File: src/rtl/mac_feeder_pkg.sv
// Shared definitions for the MAC operand feeder.
//   feeder_state_e : sequencer states
//   STALL_CNT_W    : width of the optional stall counter output
//   depth_is_pow2  : FIFO depth legality check (power of two, at least 2)
package mac_feeder_pkg;

    typedef enum logic [2:0] {
        ST_IDLE  = 3'd0,
        ST_CLEAR = 3'd1,
        ST_RUN   = 3'd2,
        ST_DRAIN = 3'd3,
        ST_DONE  = 3'd4
    } feeder_state_e;

    localparam int STALL_CNT_W = 16;

    function automatic bit depth_is_pow2(input int depth);
        return (depth >= 2) && ((depth & (depth - 1)) == 0);
    endfunction

endpackage

File: src/rtl/sync_fifo.sv
// Single-clock show-ahead FIFO with count-based full/empty.
// Ports:
//   clk, rst       : clock, synchronous active-high reset
//   wr_valid/data  : write request; accepted when wr_ready
//   wr_ready       : not full (independent of a same-cycle pop)
//   rd_pop         : consume the head entry (ignored when empty)
//   rd_data        : current head, visible combinationally
//   empty          : no entries stored
module sync_fifo
    import mac_feeder_pkg::*;
#(
    parameter int DATA_WIDTH = 8,
    parameter int DEPTH      = 8
) (
    input  logic                  clk,
    input  logic                  rst,
    input  logic                  wr_valid,
    input  logic [DATA_WIDTH-1:0] wr_data,
    output logic                  wr_ready,
    input  logic                  rd_pop,
    output logic [DATA_WIDTH-1:0] rd_data,
    output logic                  empty
);
    localparam bit DEPTH_OK = depth_is_pow2(DEPTH);
    localparam int PTR_W    = $clog2(DEPTH);
    localparam int CNT_W    = PTR_W + 1;

    generate
        if (!DEPTH_OK) begin : g_bad_depth
            $error("sync_fifo: DEPTH must be a power of two and at least 2");
        end
    endgenerate

    logic [DATA_WIDTH-1:0] mem [DEPTH];
    logic [PTR_W-1:0]      wr_ptr;
    logic [PTR_W-1:0]      rd_ptr;
    logic [CNT_W-1:0]      count;
    logic                  full;
    logic                  push;
    logic                  pop;

    assign full     = (count == CNT_W'(DEPTH));
    assign empty    = (count == '0);
    assign wr_ready = !full;
    assign push     = wr_valid && !full;
    assign pop      = rd_pop && !empty;
    assign rd_data  = mem[rd_ptr];

    // Pointers wrap naturally because DEPTH is a power of two.
    always_ff @(posedge clk) begin
        if (rst) begin
            wr_ptr <= '0;
            rd_ptr <= '0;
            count  <= '0;
        end else begin
            if (push) wr_ptr <= wr_ptr + PTR_W'(1);
            if (pop)  rd_ptr <= rd_ptr + PTR_W'(1);
            case ({push, pop})
                2'b10:   count <= count + CNT_W'(1);
                2'b01:   count <= count - CNT_W'(1);
                default: count <= count;
            endcase
        end
    end

    always_ff @(posedge clk) begin
        if (push) mem[wr_ptr] <= wr_data;
    end

endmodule

File: src/rtl/mac_operand_feeder.sv
// Operand feeder for the MAC accumulator: buffers A/B operand streams and
// sequences one dot-product of `len` pairs per `start`.
// Optional feature macro: MAC_FEEDER_STALL_CNT_EN (builds the stall counter;
// otherwise stall_cnt is tied to 0).
// Ports:
//   clk, rst                 : clock, synchronous active-high reset
//   a_wr_*, b_wr_*           : operand FIFO write interfaces (ready = not full)
//   start, len               : job request, sampled only in IDLE
//   busy, done               : not-IDLE flag, one-cycle completion pulse
//   mac_en, mac_clr          : MAC En / Clr
//   mac_a, mac_b             : MAC Ain / Bin, zero when mac_en is low
//   stall_cnt                : RUN cycles lost to an empty FIFO
//
// state | meaning
// IDLE  | waiting for start
// CLEAR | one-cycle mac_clr pulse
// RUN   | issue a pair whenever both FIFO heads are present
// DRAIN | one cycle for the MAC product register to land
// DONE  | done pulse, Cout is final
module mac_operand_feeder
    import mac_feeder_pkg::*;
#(
    parameter int DATA_WIDTH = 8,
    parameter int DEPTH      = 8,
    parameter int LEN_W      = 8
) (
    input  logic                   clk,
    input  logic                   rst,
    input  logic                   a_wr_valid,
    input  logic [DATA_WIDTH-1:0]  a_wr_data,
    output logic                   a_wr_ready,
    input  logic                   b_wr_valid,
    input  logic [DATA_WIDTH-1:0]  b_wr_data,
    output logic                   b_wr_ready,
    input  logic                   start,
    input  logic [LEN_W-1:0]       len,
    output logic                   busy,
    output logic                   done,
    output logic                   mac_en,
    output logic                   mac_clr,
    output logic [DATA_WIDTH-1:0]  mac_a,
    output logic [DATA_WIDTH-1:0]  mac_b,
    output logic [STALL_CNT_W-1:0] stall_cnt
);
    feeder_state_e         state;
    feeder_state_e         state_nxt;
    logic [LEN_W-1:0]      len_q;
    logic [LEN_W-1:0]      issue_cnt;
    logic [DATA_WIDTH-1:0] a_head;
    logic [DATA_WIDTH-1:0] b_head;
    logic                  a_empty;
    logic                  b_empty;
    logic                  pair_ok;
    logic                  last_pair;
    logic                  job_start;

    sync_fifo #(.DATA_WIDTH(DATA_WIDTH), .DEPTH(DEPTH)) u_fifo_a (
        .clk      (clk),
        .rst      (rst),
        .wr_valid (a_wr_valid),
        .wr_data  (a_wr_data),
        .wr_ready (a_wr_ready),
        .rd_pop   (mac_en),
        .rd_data  (a_head),
        .empty    (a_empty)
    );

    sync_fifo #(.DATA_WIDTH(DATA_WIDTH), .DEPTH(DEPTH)) u_fifo_b (
        .clk      (clk),
        .rst      (rst),
        .wr_valid (b_wr_valid),
        .wr_data  (b_wr_data),
        .wr_ready (b_wr_ready),
        .rd_pop   (mac_en),
        .rd_data  (b_head),
        .empty    (b_empty)
    );

    assign pair_ok   = !a_empty && !b_empty;
    assign job_start = (state == ST_IDLE) && start;
    // Widened compare so len = 2**LEN_W-1 cannot wrap.
    assign last_pair = ({1'b0, issue_cnt} + (LEN_W+1)'(1)) == {1'b0, len_q};

    always_comb begin
        state_nxt = state;
        busy      = 1'b1;
        done      = 1'b0;
        mac_en    = 1'b0;
        mac_clr   = 1'b0;
        case (state)
            ST_IDLE: begin
                busy = 1'b0;
                if (start) state_nxt = ST_CLEAR;
            end
            ST_CLEAR: begin
                mac_clr   = 1'b1;
                state_nxt = (len_q != '0) ? ST_RUN : ST_DRAIN;
            end
            ST_RUN: begin
                if (pair_ok) begin
                    mac_en = 1'b1;
                    if (last_pair) state_nxt = ST_DRAIN;
                end
            end
            ST_DRAIN: state_nxt = ST_DONE;
            ST_DONE: begin
                done      = 1'b1;
                state_nxt = ST_IDLE;
            end
            default: state_nxt = ST_IDLE;
        endcase
    end

    assign mac_a = mac_en ? a_head : '0;
    assign mac_b = mac_en ? b_head : '0;

    always_ff @(posedge clk) begin
        if (rst) begin
            state     <= ST_IDLE;
            len_q     <= '0;
            issue_cnt <= '0;
        end else begin
            state <= state_nxt;
            if (job_start) begin
                len_q     <= len;
                issue_cnt <= '0;
            end else if (mac_en) begin
                issue_cnt <= issue_cnt + LEN_W'(1);
            end
        end
    end

`ifdef MAC_FEEDER_STALL_CNT_EN
    logic [STALL_CNT_W-1:0] stall_q;

    // Cleared as the job enters CLEAR; saturates rather than wrapping.
    always_ff @(posedge clk) begin
        if (rst) begin
            stall_q <= '0;
        end else if (job_start) begin
            stall_q <= '0;
        end else if ((state == ST_RUN) && !mac_en && (stall_q != '1)) begin
            stall_q <= stall_q + STALL_CNT_W'(1);
        end
    end

    assign stall_cnt = stall_q;
`else
    assign stall_cnt = '0;
`endif

endmodule

File: config.mk
export PLATFORM = ihp-sg13g2
export DESIGN_NAME = mac_operand_feeder
export DESIGN_NICKNAME = d
export VERILOG_FILES = /design/src/rtl/mac_feeder_pkg.sv /design/src/rtl/sync_fifo.sv /design/src/rtl/mac_operand_feeder.sv
export SDC_FILE = /design/constraint.sdc
export NUM_CORES = 1
export LEC_CHECK = 0
export BUFFER_PORTS_ARGS = -buffer_cell sg13g2_buf_2
export CAP_MARGIN = 5
export CORE_MARGIN = 20
export CORE_UTILIZATION = 50
export CTS_BUF_LIST = sg13g2_buf_4 sg13g2_buf_8 sg13g2_buf_16
export DETAILED_ROUTE_END_ITERATION = 8
export GPL_ROUTABILITY_DRIVEN = 0
export GPL_TIMING_DRIVEN = 1
export PLACE_DENSITY = 0.7
export SYNTH_ARGS = -nofsm -noshare
export SYNTH_HDL_FRONTEND = slang
export SYNTH_SLANG_ARGS = --single-unit
File: constraint.sdc
create_clock -name clk -period 1.6 [get_ports clk]
set_input_delay 0.24 -clock clk [delete_from_list [all_inputs] [get_ports clk]]
set_output_delay 0.24 -clock clk [all_outputs]
set_load 0.02 [all_outputs]
==> results of run 1 <==
## synth_stat cells (all sizes together)
library cell	n	area, um2
a21o	3	38.1
a21oi	36	332
a221oi	1	14.5
a22oi	1	10.8
and2	5	45.4
and3	2	25.4
and4	1	14.5
buf	84	942
dfrbpq	173	8480
inv	14	81.6
mux2	129	2340
mux4	32	1220
nand2	47	348
nand2b	20	187
nand3	19	172
nand4	10	109
nor2	34	254
nor2b	5	45.4
nor3	17	169
nor4	5	76.2
o21ai	6	54.4
or2	3	27.2
or3	3	38.1
or4	2	29.0
tiehi	1	7.26
tielo	1	7.26
xnor2	18	261
xor2	11	160
## power groups by stage
stage	logic (mW)	registers, mW	clock network (mW)
after floorplan	0.880	6.83	0
after global placement	0.953	6.91	0
after detailed placement	0.976	6.94	0
after CTS	0.986	6.90	4.45
after global routing	1.15	6.94	4.65
final	1.04	6.89	4.40
## through the flow
step,std cells,utilization [%],hold WS [ns],TNS (ns),area [um2]
after floorplan,870,-,0.284,0,16800
after global placement,873,55.9,0.299,0,16700
after detailed placement,873,55.9,0.307,0,16700
after CTS,937,61.4,0.0181,0,18300
after global routing,957,62.0,0.0195,-0.0342,18500
final,957,62.0,0.0390,0,18500
## per-layer routing
metal,global-route usage [%],share of wire [%],vias to the layer above
Metal3,11.7,43,56
Metal4,0.0478,1.0,0
Metal2,18.2,56,2438
Metal5,0,0,-
Metal1,-,-,2877
## area by class of cell
cell class | instances | area, um2 | area share, %
Tie cell | 189 | 1370 | 7.40
Sequential cell | 173 | 8500 | 45.9
Timing Repair Buffer | 109 | 1030 | 5.53
Clock inverter | 13 | 70.8 | 0.382
Clock buffer | 49 | 1500 | 8.11
Inverter | 14 | 81.6 | 0.440
Multi-Input combinational cell | 410 | 5980 | 32.3
## sequential cells by signal, indices dropped and copies added (netlist names), named ones only
signal	count
issue_cnt	8
len_q	8
u_fifo_b.rd_ptr	3
u_fifo_b.wr_ptr	3
u_fifo_a.count	4
u_fifo_a.rd_ptr	3
u_fifo_a.mem	64
u_fifo_b.mem	64
state	3
u_fifo_a.wr_ptr	3
u_fifo_b.count	4
## what timing repair did
item	in CTS	in global routing
hold buffers	0	0
setup buffers	3	21
pin swaps	3	4
setup endpoints to repair	17	17
resized for setup	15	11
## path summary, 6_finish.rpt
| path | to | slack (ns) | depth (start not counted) |
|---|---|---|---|
| max | mac_a[5] | 0.09 | 6 |
| min | len_q[7]$_SDFFE_PP0P_ | 0.04 | 3 |
| max reg2reg | u_fifo_b.mem[2][2]$_DFFE_PP_ | 0.14 | 8 |
| min reg2reg | state[2]$_SDFFE_PP0P_ | 0.29 | 1 |
## tightest hold or removal path, cell delays in order
cell	delay, ns
buf_2	0.06
nand2_1	0.03
a21oi_1	0.05
## logic make-up (layout without fill, tap and decap cells)
group	count (synthesis)	count (layout)	synth area share [%]
mux	161	161	23.0
other cells	2	189	0.0937
xor+xnor	29	29	2.72
compound gates	47	47	2.91
buf+inv	98	185	6.61
simple gates	173	173	9.95
flops	173	173	54.7
==> results by group, run 1 <==
Floorplan
  – Core Footprint: 29900 um2
  – Die W: 216 um
  – Initial Util: 51.8%
  – Die Span Y: approximately 220 um
  – I/O pin total: 67
  – DIE AREA: about 47000 um2
  – Standard-cell row count: 45
  – # Taps: 0

Power and ir drop
  – Pwr Total: 12.3 mW
  – P_int: just over 10 mW
  – Sw Share: 16.8%
  – Cell Pwr Density: about 660 nW/um2
  – Combinational Power Share: approximately 8.4%
  – Leakage: 832 nW
  – Sequential fraction of design power: 55.9%
  – Net switching power figure: ~2.1 mW
  – Peak supply drop: 0.0159 V
  – Clock power share: between 30% and 40%

GRT
  – Vias in the first global route: 5835
  – Pin count of the biggest net entering global routing: 17
  – Initial antenna violation count: 0
  – Overflow left after global routing: 0
  – GRT Total Usage: 7.32%
  – Global-route wire length before repair: 39300 um

Clocking
  – H-tree levels: 5
  – CTS Buffer Depth: 3
  – TritonCTS clock tree: built
  – Clk pin slew, worst setup/hold paths: 0.03 ns
  – CTS sink cnt: 173
  – Root Buffer: buf_8
  – CTS buffer count: 49
  – Worst-skew pair later-pin latency: 0.37 ns

Placed design
  – Post-DP HPWL: roughly 18000 um
  – Port Buffers: 50
  – Worst slack, placed: 0.104 ns

Final layout
  – Layout net count: 975
  – Most frequent cells in the layout: tiehi, dfrbpq_1, mux2_1
  – Layout area overhead: 19.7%
  – Ant diodes: 0
  – Share of layout cells above drive strength 1: approximately 15%
  – Fill count: 1448
  – Commonest non-fill, non-tap cell in the layout: tiehi

Timing
  – Final Hold Viols: 0
  – Max Slew Vio Count: 0
  – Max-slew headroom: 76.5%
  – Setup Skew: between 0.008 and 0.009 ns
  – Final setup margin: 0.0857 ns
  – Final setup fails: 0
  – FMAX: 0.660 GHz
  – Post-route minimum period: ~1.5 ns
  – Worst slew pin tran: 0.588 ns
  – Max-fanout violation count: 1
  – RSZ-0062 raised after global routing: yes
  – Final period util: 94.6%

Outcome
  – Failing checks: fanout limit
  – Status: finished, violations left

Setup path
  – Worst Path Arrival: ~1.3 ns
  – Top delay family on crit path: buffers and inverters
  – Slowest stage cell, crit path: or4_1
  – Critical path startpoint category: flip-flop
  – Crit path from: u_fifo_a.count[2]$_SDFFE_PP0P_
  – Critical Path Most Common Cell: buf_8
  – CP Buf/Inv Count: 3
  – Slowest stage delay, CP: 0.23 ns
  – Crit-path cells: nor4_2 -> or4_1 -> buf_8 -> buf_8 -> a21oi_1 -> buf_2
  – Critical Path RT: roughly 1.4 ns
  – WS Path Type: reg -> out
  – RR Startpoint: u_fifo_b.count[1]$_SDFFE_PP0P_
  – Worst Setup End Kind: output pin
  – CP max FO: 8

Yosys
  – Post-synth cell types: 39
  – Syn. warnings: 1
  – FF+latch count, synth: 173
  – Mapped Area: ~15000 um2
  – Seq/Total Area, Yosys: 54.7%
  – Cells after Synth: 683
  – Syn Area/Cell: approximately 23 um2

Route
  – DRT antenna net count: 0
  – DR pass1 iterations: 4
  – Routed WL: 25100 um
  – Metal2 WL: between 10000 and 15000 um
  – Routed via count: 5371
  – Routed len/inst: 26.3 um
  – Drt drc: 0
  – Initial drt markers: ~230
  – Metal4 routed WL: roughly 260 um
  – Metal3 wire len: 10900 um
  – Vias/cell: about 5.6

Hold path
  – Hold Path Origin: len[7]
  – Hold Path Class: in -> reg

Run
  – Max cap viols: 0
Power figures use the tool's default switching activity.
==> run 2, diff against run 1 <==
--- a/config.mk
+++ b/config.mk
@@ -8,12 +8,12 @@
 export BUFFER_PORTS_ARGS = -buffer_cell sg13g2_buf_2
 export CAP_MARGIN = 5
 export CORE_MARGIN = 20
-export CORE_UTILIZATION = 50
+export CORE_UTILIZATION = 51
 export CTS_BUF_LIST = sg13g2_buf_4 sg13g2_buf_8 sg13g2_buf_16
 export DETAILED_ROUTE_END_ITERATION = 8
 export GPL_ROUTABILITY_DRIVEN = 0
 export GPL_TIMING_DRIVEN = 1
-export PLACE_DENSITY = 0.7
+export PLACE_DENSITY = 0.72
 export SYNTH_ARGS = -nofsm -noshare
 export SYNTH_HDL_FRONTEND = slang
 export SYNTH_SLANG_ARGS = --single-unit
==> run 2 against run 1 <==
Compared with the run above: final cell count is 0.31% lower; the flow still finishes with violations (fanout limit); global-route usage is 0.064 points higher; clock skew fell by 0.0041 ns; register-to-register slack about the same.
==> results by group, run 2 (synthesis results as in run 1) <==
Timing
  – Max-slew headroom: 79.5%
  – Setup Skew: 0.00417 ns
  – RSZ-0062 raised after global routing: yes
  – Post-route minimum period: 1.57 ns
  – Max-fanout violation count: 1
  – FMAX: roughly 0.64 GHz
  – Final setup fails: 0
  – Final Hold Viols: 0
  – Max Slew Vio Count: 0
  – Final period util: 98.4%
  – Worst slew pin tran: a little over 0.5 ns

Final layout
  – Share of layout cells above drive strength 1: 16.5%
  – Most frequent cells in the layout: tiehi, dfrbpq_1, mux2_1
  – Area occupied by multi-input gates: 6070 um2
  – Core Util, Final: 63.1%
  – Layout area overhead: 20.4%
  – Fin cells: 954
  – Storage cell area: 8500 um2
  – Layout net count: a little under 1000
  – Commonest non-fill, non-tap cell in the layout: tiehi
  – Fill count: approximately 1400
  – Largest registers: u_fifo_a.mem: 64 flops, u_fifo_b.mem: 64 flops
  – Ant diodes: 0
  – Fin area: 18700 um2

Route
  – Routed via count: 5345
  – Metal2 WL: approximately 14000 um
  – DRT antenna net count: 0
  – Initial drt markers: 223
  – Routed len/inst: 26.4 um
  – DR pass1 iterations: 4
  – Routed WL: 25100 um
  – Metal3 wire len: 10700 um
  – Metal4 routed WL: 348 um
  – Vias/cell: between 5 and 6
  – Drt drc: 0
  – DR top layer: Metal5

Outcome
  – Status: finished, violations left
  – Failing checks: fanout limit

GRT
  – Vias in the first global route: 5753
  – Global-route wire length before repair: 39000 um
  – Initial antenna violation count: 0
  – GRT Total Usage: roughly 7.4%
  – Overflow left after global routing: 0
  – Pin count of the biggest net entering global routing: 17

Floorplan
  – Standard-cell row count: between 40 and 50
  – Initial Util: 52.4%
  – Core Footprint: between 20000 and 30000 um2
  – DIE AREA: 45900 um2
  – # Taps: 0
  – I/O pin total: 67
  – Die W: 214 um
  – Die Span Y: 214 um

Clocking
  – CTS buffer count: just under 50
  – CTS Buffer Depth: 3
  – Clk pin slew, worst setup/hold paths: ~0.030 ns
  – Worst-skew pair later-pin latency: ~0.37 ns
  – CTS sink cnt: ~170
  – H-tree levels: 5
  – TritonCTS clock tree: built
  – Root Buffer: buf_8

Setup path
  – Critical Path RT: 1.36 ns
  – Slowest stage delay, CP: 0.34 ns
  – WS Path Type: reg -> out
  – Critical path startpoint category: flip-flop
  – Worst Setup End Kind: output pin
  – Top delay family on crit path: simple AND/OR/NAND/NOR gates
  – Slowest stage cell, crit path: or4_2
  – Crit-path cells: nand2b_1 -> or4_2 -> buf_8 -> buf_16 -> a21oi_2 -> buf_2
  – CP max FO: 8
  – CP Buf/Inv Count: 3
  – Worst Path Arrival: around 1.3 ns

Run
  – Max cap viols: 0

Placed design
  – Post-DP HPWL: 18100 um
  – Cell count after placement: 876
  – DP Area: 16700 um2
  – Port Buffers: 50

Power and ir drop
  – Peak supply drop: ~0.025 V
  – Cell Pwr Density: 661 nW/um2
  – Leakage: 813 nW

Hold path
  – Hold Path Class: in -> reg
==> run 2: cell count changes in the layout (fill, tap and decap cells not counted), sizes merged <==
cell | before | now
buf | 158 | 155
==> run 2: timing repair <==
| item | in CTS | in global routing |
|---|---|---|
| gates resized for setup | 32 | 14 |
| setup endpoints to repair | 17 | 49 |
| setup buffers | 10 | 7 |
| hold buffers | 0 | 0 |
| endpoints found under the hold margin | 0 | 0 |
| pin swaps | 1 | 4 |
==> run 2: worst register-to-register path, delay by kind of cell (launching register included) <==
family,cells,stage delay (ns)
buffers and inverters,3,0.53
AND/OR/NAND/NOR,3,0.29
multiplexers,1,0.23
flip-flops,1,0.19
AO/OA/AOI/OAI,1,0.09
==> run 2: cell type report <==
cell class | count | share of cell area [%]
Clock inverter | 13 | 0.379
Clock buffer | 49 | 8.07
Inverter | 14 | 0.438
Tie cell | 189 | 7.35
Timing Repair Buffer | 106 | 5.68
Sequential cell | 173 | 45.5
Multi-Input combinational cell | 410 | 32.5
==> run 2: report_power, final <==
group          total, mW  internal (mW)  switching [mW]
sequential          6.88           6.65           0.226
clock               4.41           2.99            1.42
combinational       1.04          0.595           0.449
==> run 2: metrics by stage <==
step | hold slack, ns | setup slack [ns] | power, mW | setup TNS [ns]
6_report | 0.0375 | 0.0253 | 12.3 | 0
5_1_grt | 0.0208 | -0.0635 | 12.7 | -0.465
4_1_cts | 0.0219 | -0.0335 | 12.4 | -0.192
3_5_place_dp | 0.301 | 0.0796 | 7.92 | 0
3_3_place_gp | 0.297 | 0.0930 | 7.85 | 0
2_1_floorplan | 0.284 | 0.364 | 7.71 | 0
==> run 2: routing by layer <==
layer / vias to the layer above / global-route usage [%]
Metal5: - / 0
Metal4: 2 / 0.0486
Metal3: 72 / 11.5
Metal2: 2399 / 18.7
Metal1: 2872 / -
==> run 2: worst paths after layout <==
path                                                      start                               to  slack [ns]  cells after the start
worst min register to register  u_fifo_a.wr_ptr[0]$_SDFFE_PP0P_  u_fifo_a.wr_ptr[0]$_SDFFE_PP0P_        0.31                      2
worst max-delay path                      state[2]$_SDFFE_PP0P_                         mac_a[0]        0.03                      6
worst max register to register   u_fifo_a.count[0]$_SDFFE_PP0P_     u_fifo_a.mem[2][3]$_DFFE_PP_        0.14                      8
worst min-delay path                                     len[3]            len_q[3]$_SDFFE_PP0P_        0.04                      3
==> run 3, diff against run 2 <==
--- a/config.mk
+++ b/config.mk
@@ -5,6 +5,7 @@
 export SDC_FILE = /design/constraint.sdc
 export NUM_CORES = 1
 export LEC_CHECK = 0
+export ABC_AREA = 1
 export BUFFER_PORTS_ARGS = -buffer_cell sg13g2_buf_2
 export CAP_MARGIN = 5
 export CORE_MARGIN = 20
==> run 3 against run 2 <==
Compared with the run above: the run ends with fanout limit, setup timing unresolved; critical path depth rose by 1; global-route usage rose by 0.98 points; design area increased by 5.2%; sequential share of layout area decreased by 2.2 points; critical path type unchanged; count of clock-buffer cells in the layout unchanged; combinational power increased by 30%; die area is 0.40% higher; setup slack lost 0.045 ns; sequential power is 2% higher; maximum frequency decreased by 2.8%; synthesized area is 0.49% higher.
==> results by group, run 3 <==
Outcome
  – Status: finished, violations left
  – Failing checks: fanout limit, setup timing

Yosys
  – Top-count cell post-synth: o21ai_1
  – Cells after Synth: approximately 1000
  – Syn Area/Cell: approximately 15 um2
  – Commonest cells in the netlist: o21ai_1, nand2_1, dfrbpq_1
  – Top post-synthesis cells by area: dfrbpq_1, o21ai_1, nand2_1, a21oi_1, inv_1
  – Seq/Total Area, Yosys: 54.5%
  – FF+latch count, synth: 173
  – Yosys top cell by area: dfrbpq_1
  – Syn. warnings: 1
  – Share of the synthesized area in the top cell type: 54.5%
  – Post-synth cell types: 32
  – Mapped Area: 15600 um2
  – Ys flop type: dfrbpq_1

Route
  – Routed WL: 28500 um
  – DRT antenna net count: 0
  – Vias/cell: 5.31
  – Routed len/inst: 21.2 um
  – Routed via count: about 7200
  – Initial drt markers: 310
  – DR pass1 iterations: 5
  – Drt drc: 0

Timing
  – Final setup fails: 1
  – Worst slew pin tran: 0.338 ns
  – Max Slew Vio Count: 0
  – RSZ-0062 raised after global routing: yes
  – Setup_tns: -0.0195 ns
  – Max-slew headroom: 86.5%
  – Final period util: 101%
  – Setup Skew: 0.00811 ns
  – Final Hold Viols: 0
  – Post-route minimum period: 1.62 ns
  – FMAX: 0.617 GHz
  – Max-fanout violation count: 1
  – Final setup margin: -0.0195 ns

Setup path
  – R2R depth: 16
  – Worst Setup End Kind: output pin
  – Critical path startpoint category: flip-flop
  – CP max FO: 7
  – Critical Path RT: 1.36 ns
  – WS Path Type: reg -> out
  – Worst Path Arrival: 1.38 ns

Final layout
  – Share of layout cells above drive strength 1: 15.4%
  – Core Util, Final: 66.2%
  – Commonest non-fill, non-tap cell in the layout: o21ai_1
  – Layout net count: 1364
  – Largest registers: u_fifo_a.mem: 64 flops, u_fifo_b.mem: 64 flops
  – Most frequent cells in the layout: o21ai_1, nand2_1, tiehi
  – Ant diodes: 0
  – Fin cells: 1346
  – Layout area overhead: 26.0%
  – Fin area: 19600 um2

Clocking
  – H-tree levels: 5
  – Hold-fix buffers, CTS: 0
  – Clk pin slew, worst setup/hold paths: 0.03 ns
  – TritonCTS clock tree: built
  – CTS sink cnt: around 170
  – Worst-skew pair later-pin latency: between 0.3 and 0.4 ns
  – Root Buffer: buf_8
  – CTS Buffer Depth: 3
  – CTS buffer count: 49

Floorplan
  – Die Span Y: roughly 210 um
  – Core Footprint: ~30000 um2
  – I/O pin total: 67
  – Standard-cell row count: 45
  – Die W: 215 um
  – Initial Util: 52.5%
  – # Taps: 0
  – DIE AREA: 46100 um2

Hold path
  – Cell count of the worst hold path: 3
  – Hold Path Class: in -> reg

GRT
  – Overflow left after global routing: 0
  – Vias in the first global route: 7231
  – Initial antenna violation count: 0
  – GRT Total Usage: 8.36%
  – Global-route wire length before repair: between 40000 and 50000 um
  – Pin count of the biggest net entering global routing: 17

Power and ir drop
  – Cell Pwr Density: 651 nW/um2
  – Peak supply drop: between 0.006 and 0.007 V
  – Leakage: 747 nW

Placed design
  – Worst slack, placed: 0.121 ns
  – DP Area: 17300 um2
  – Cell count after placement: 1251
  – Post-DP HPWL: 21400 um
  – Port Buffers: 50

Run
  – Max cap viols: 0
[run 3: power by group]
group	internal, mW	switching (mW)
clock	2.99	1.42
combinational	0.506	0.840
sequential	6.77	0.240
total	10.3	2.50
[run 3: critical path: stages (launching register included)]
cell and delay (ns):
dfrbpq_2 0.23, buf_8 0.10, buf_16 0.07, buf_16 0.07, o21ai_1 0.12, a21oi_2 0.10
a221oi_1 0.17, buf_2 0.14
[run 3: worst paths after layout]
check	start	slack, ns	endpoint
worst min register to register	u_fifo_b.rd_ptr[2]$_SDFFE_PP0P_	0.28	flip-flop
worst max register to register	u_fifo_a.count[0]$_SDFFE_PP0P_	0.07	issue_cnt[2]$_SDFFE_PP0P_
worst min-delay path	a_wr_data[4]	0.07	u_fifo_a.mem[6][4]$_DFFE_PP_
worst max-delay path	flip-flop	-0.02	mac_a[0]
[run 3: final cells by class]
class                      count  area (um2)
tie                          189        1370
timing repair buffer         157        1680
multi-input combinational    631        5730
inverter                     134         762
fill                        1485       10000
sequential                   173        8500
clock buffer                  49        1500
clock inverter                13        70.8
[run 3: per-layer routing]
metal | vias up | global-route usage (%) | wire length, um
Metal5 | - | 0 | 8
Metal4 | 2 | 0.0193 | 425
Metal3 | 94 | 13.9 | 12700
Metal2 | 3143 | 20.2 | 15300
Metal1 | 3914 | - | -
[run 3: what timing repair did]
item / CTS / global route
gates cloned: 0 / 0
setup buffers: 9 / 25
endpoints found under the setup margin: 16 / 18
pin swaps: 12 / 34
gates resized for setup: 38 / 63
[run 3: through the flow]
step	hold slack, ns	power [mW]
5_1_grt	0.0310	13.3
4_1_cts	0.0400	12.7
3_3_place_gp	0.274	8.25
2_1_floorplan	0.257	7.91
3_5_place_dp	0.278	8.30
6_report	0.0667	12.8
[run 3: kinds of logic after synthesis]
group,synth area share [%]
flip-flops,54.5
buffers and inverters,9.15
other,0.0933
AND/OR/NAND/NOR,15.9
XOR/XNOR,1.21
AO/OA/AOI/OAI,19.2
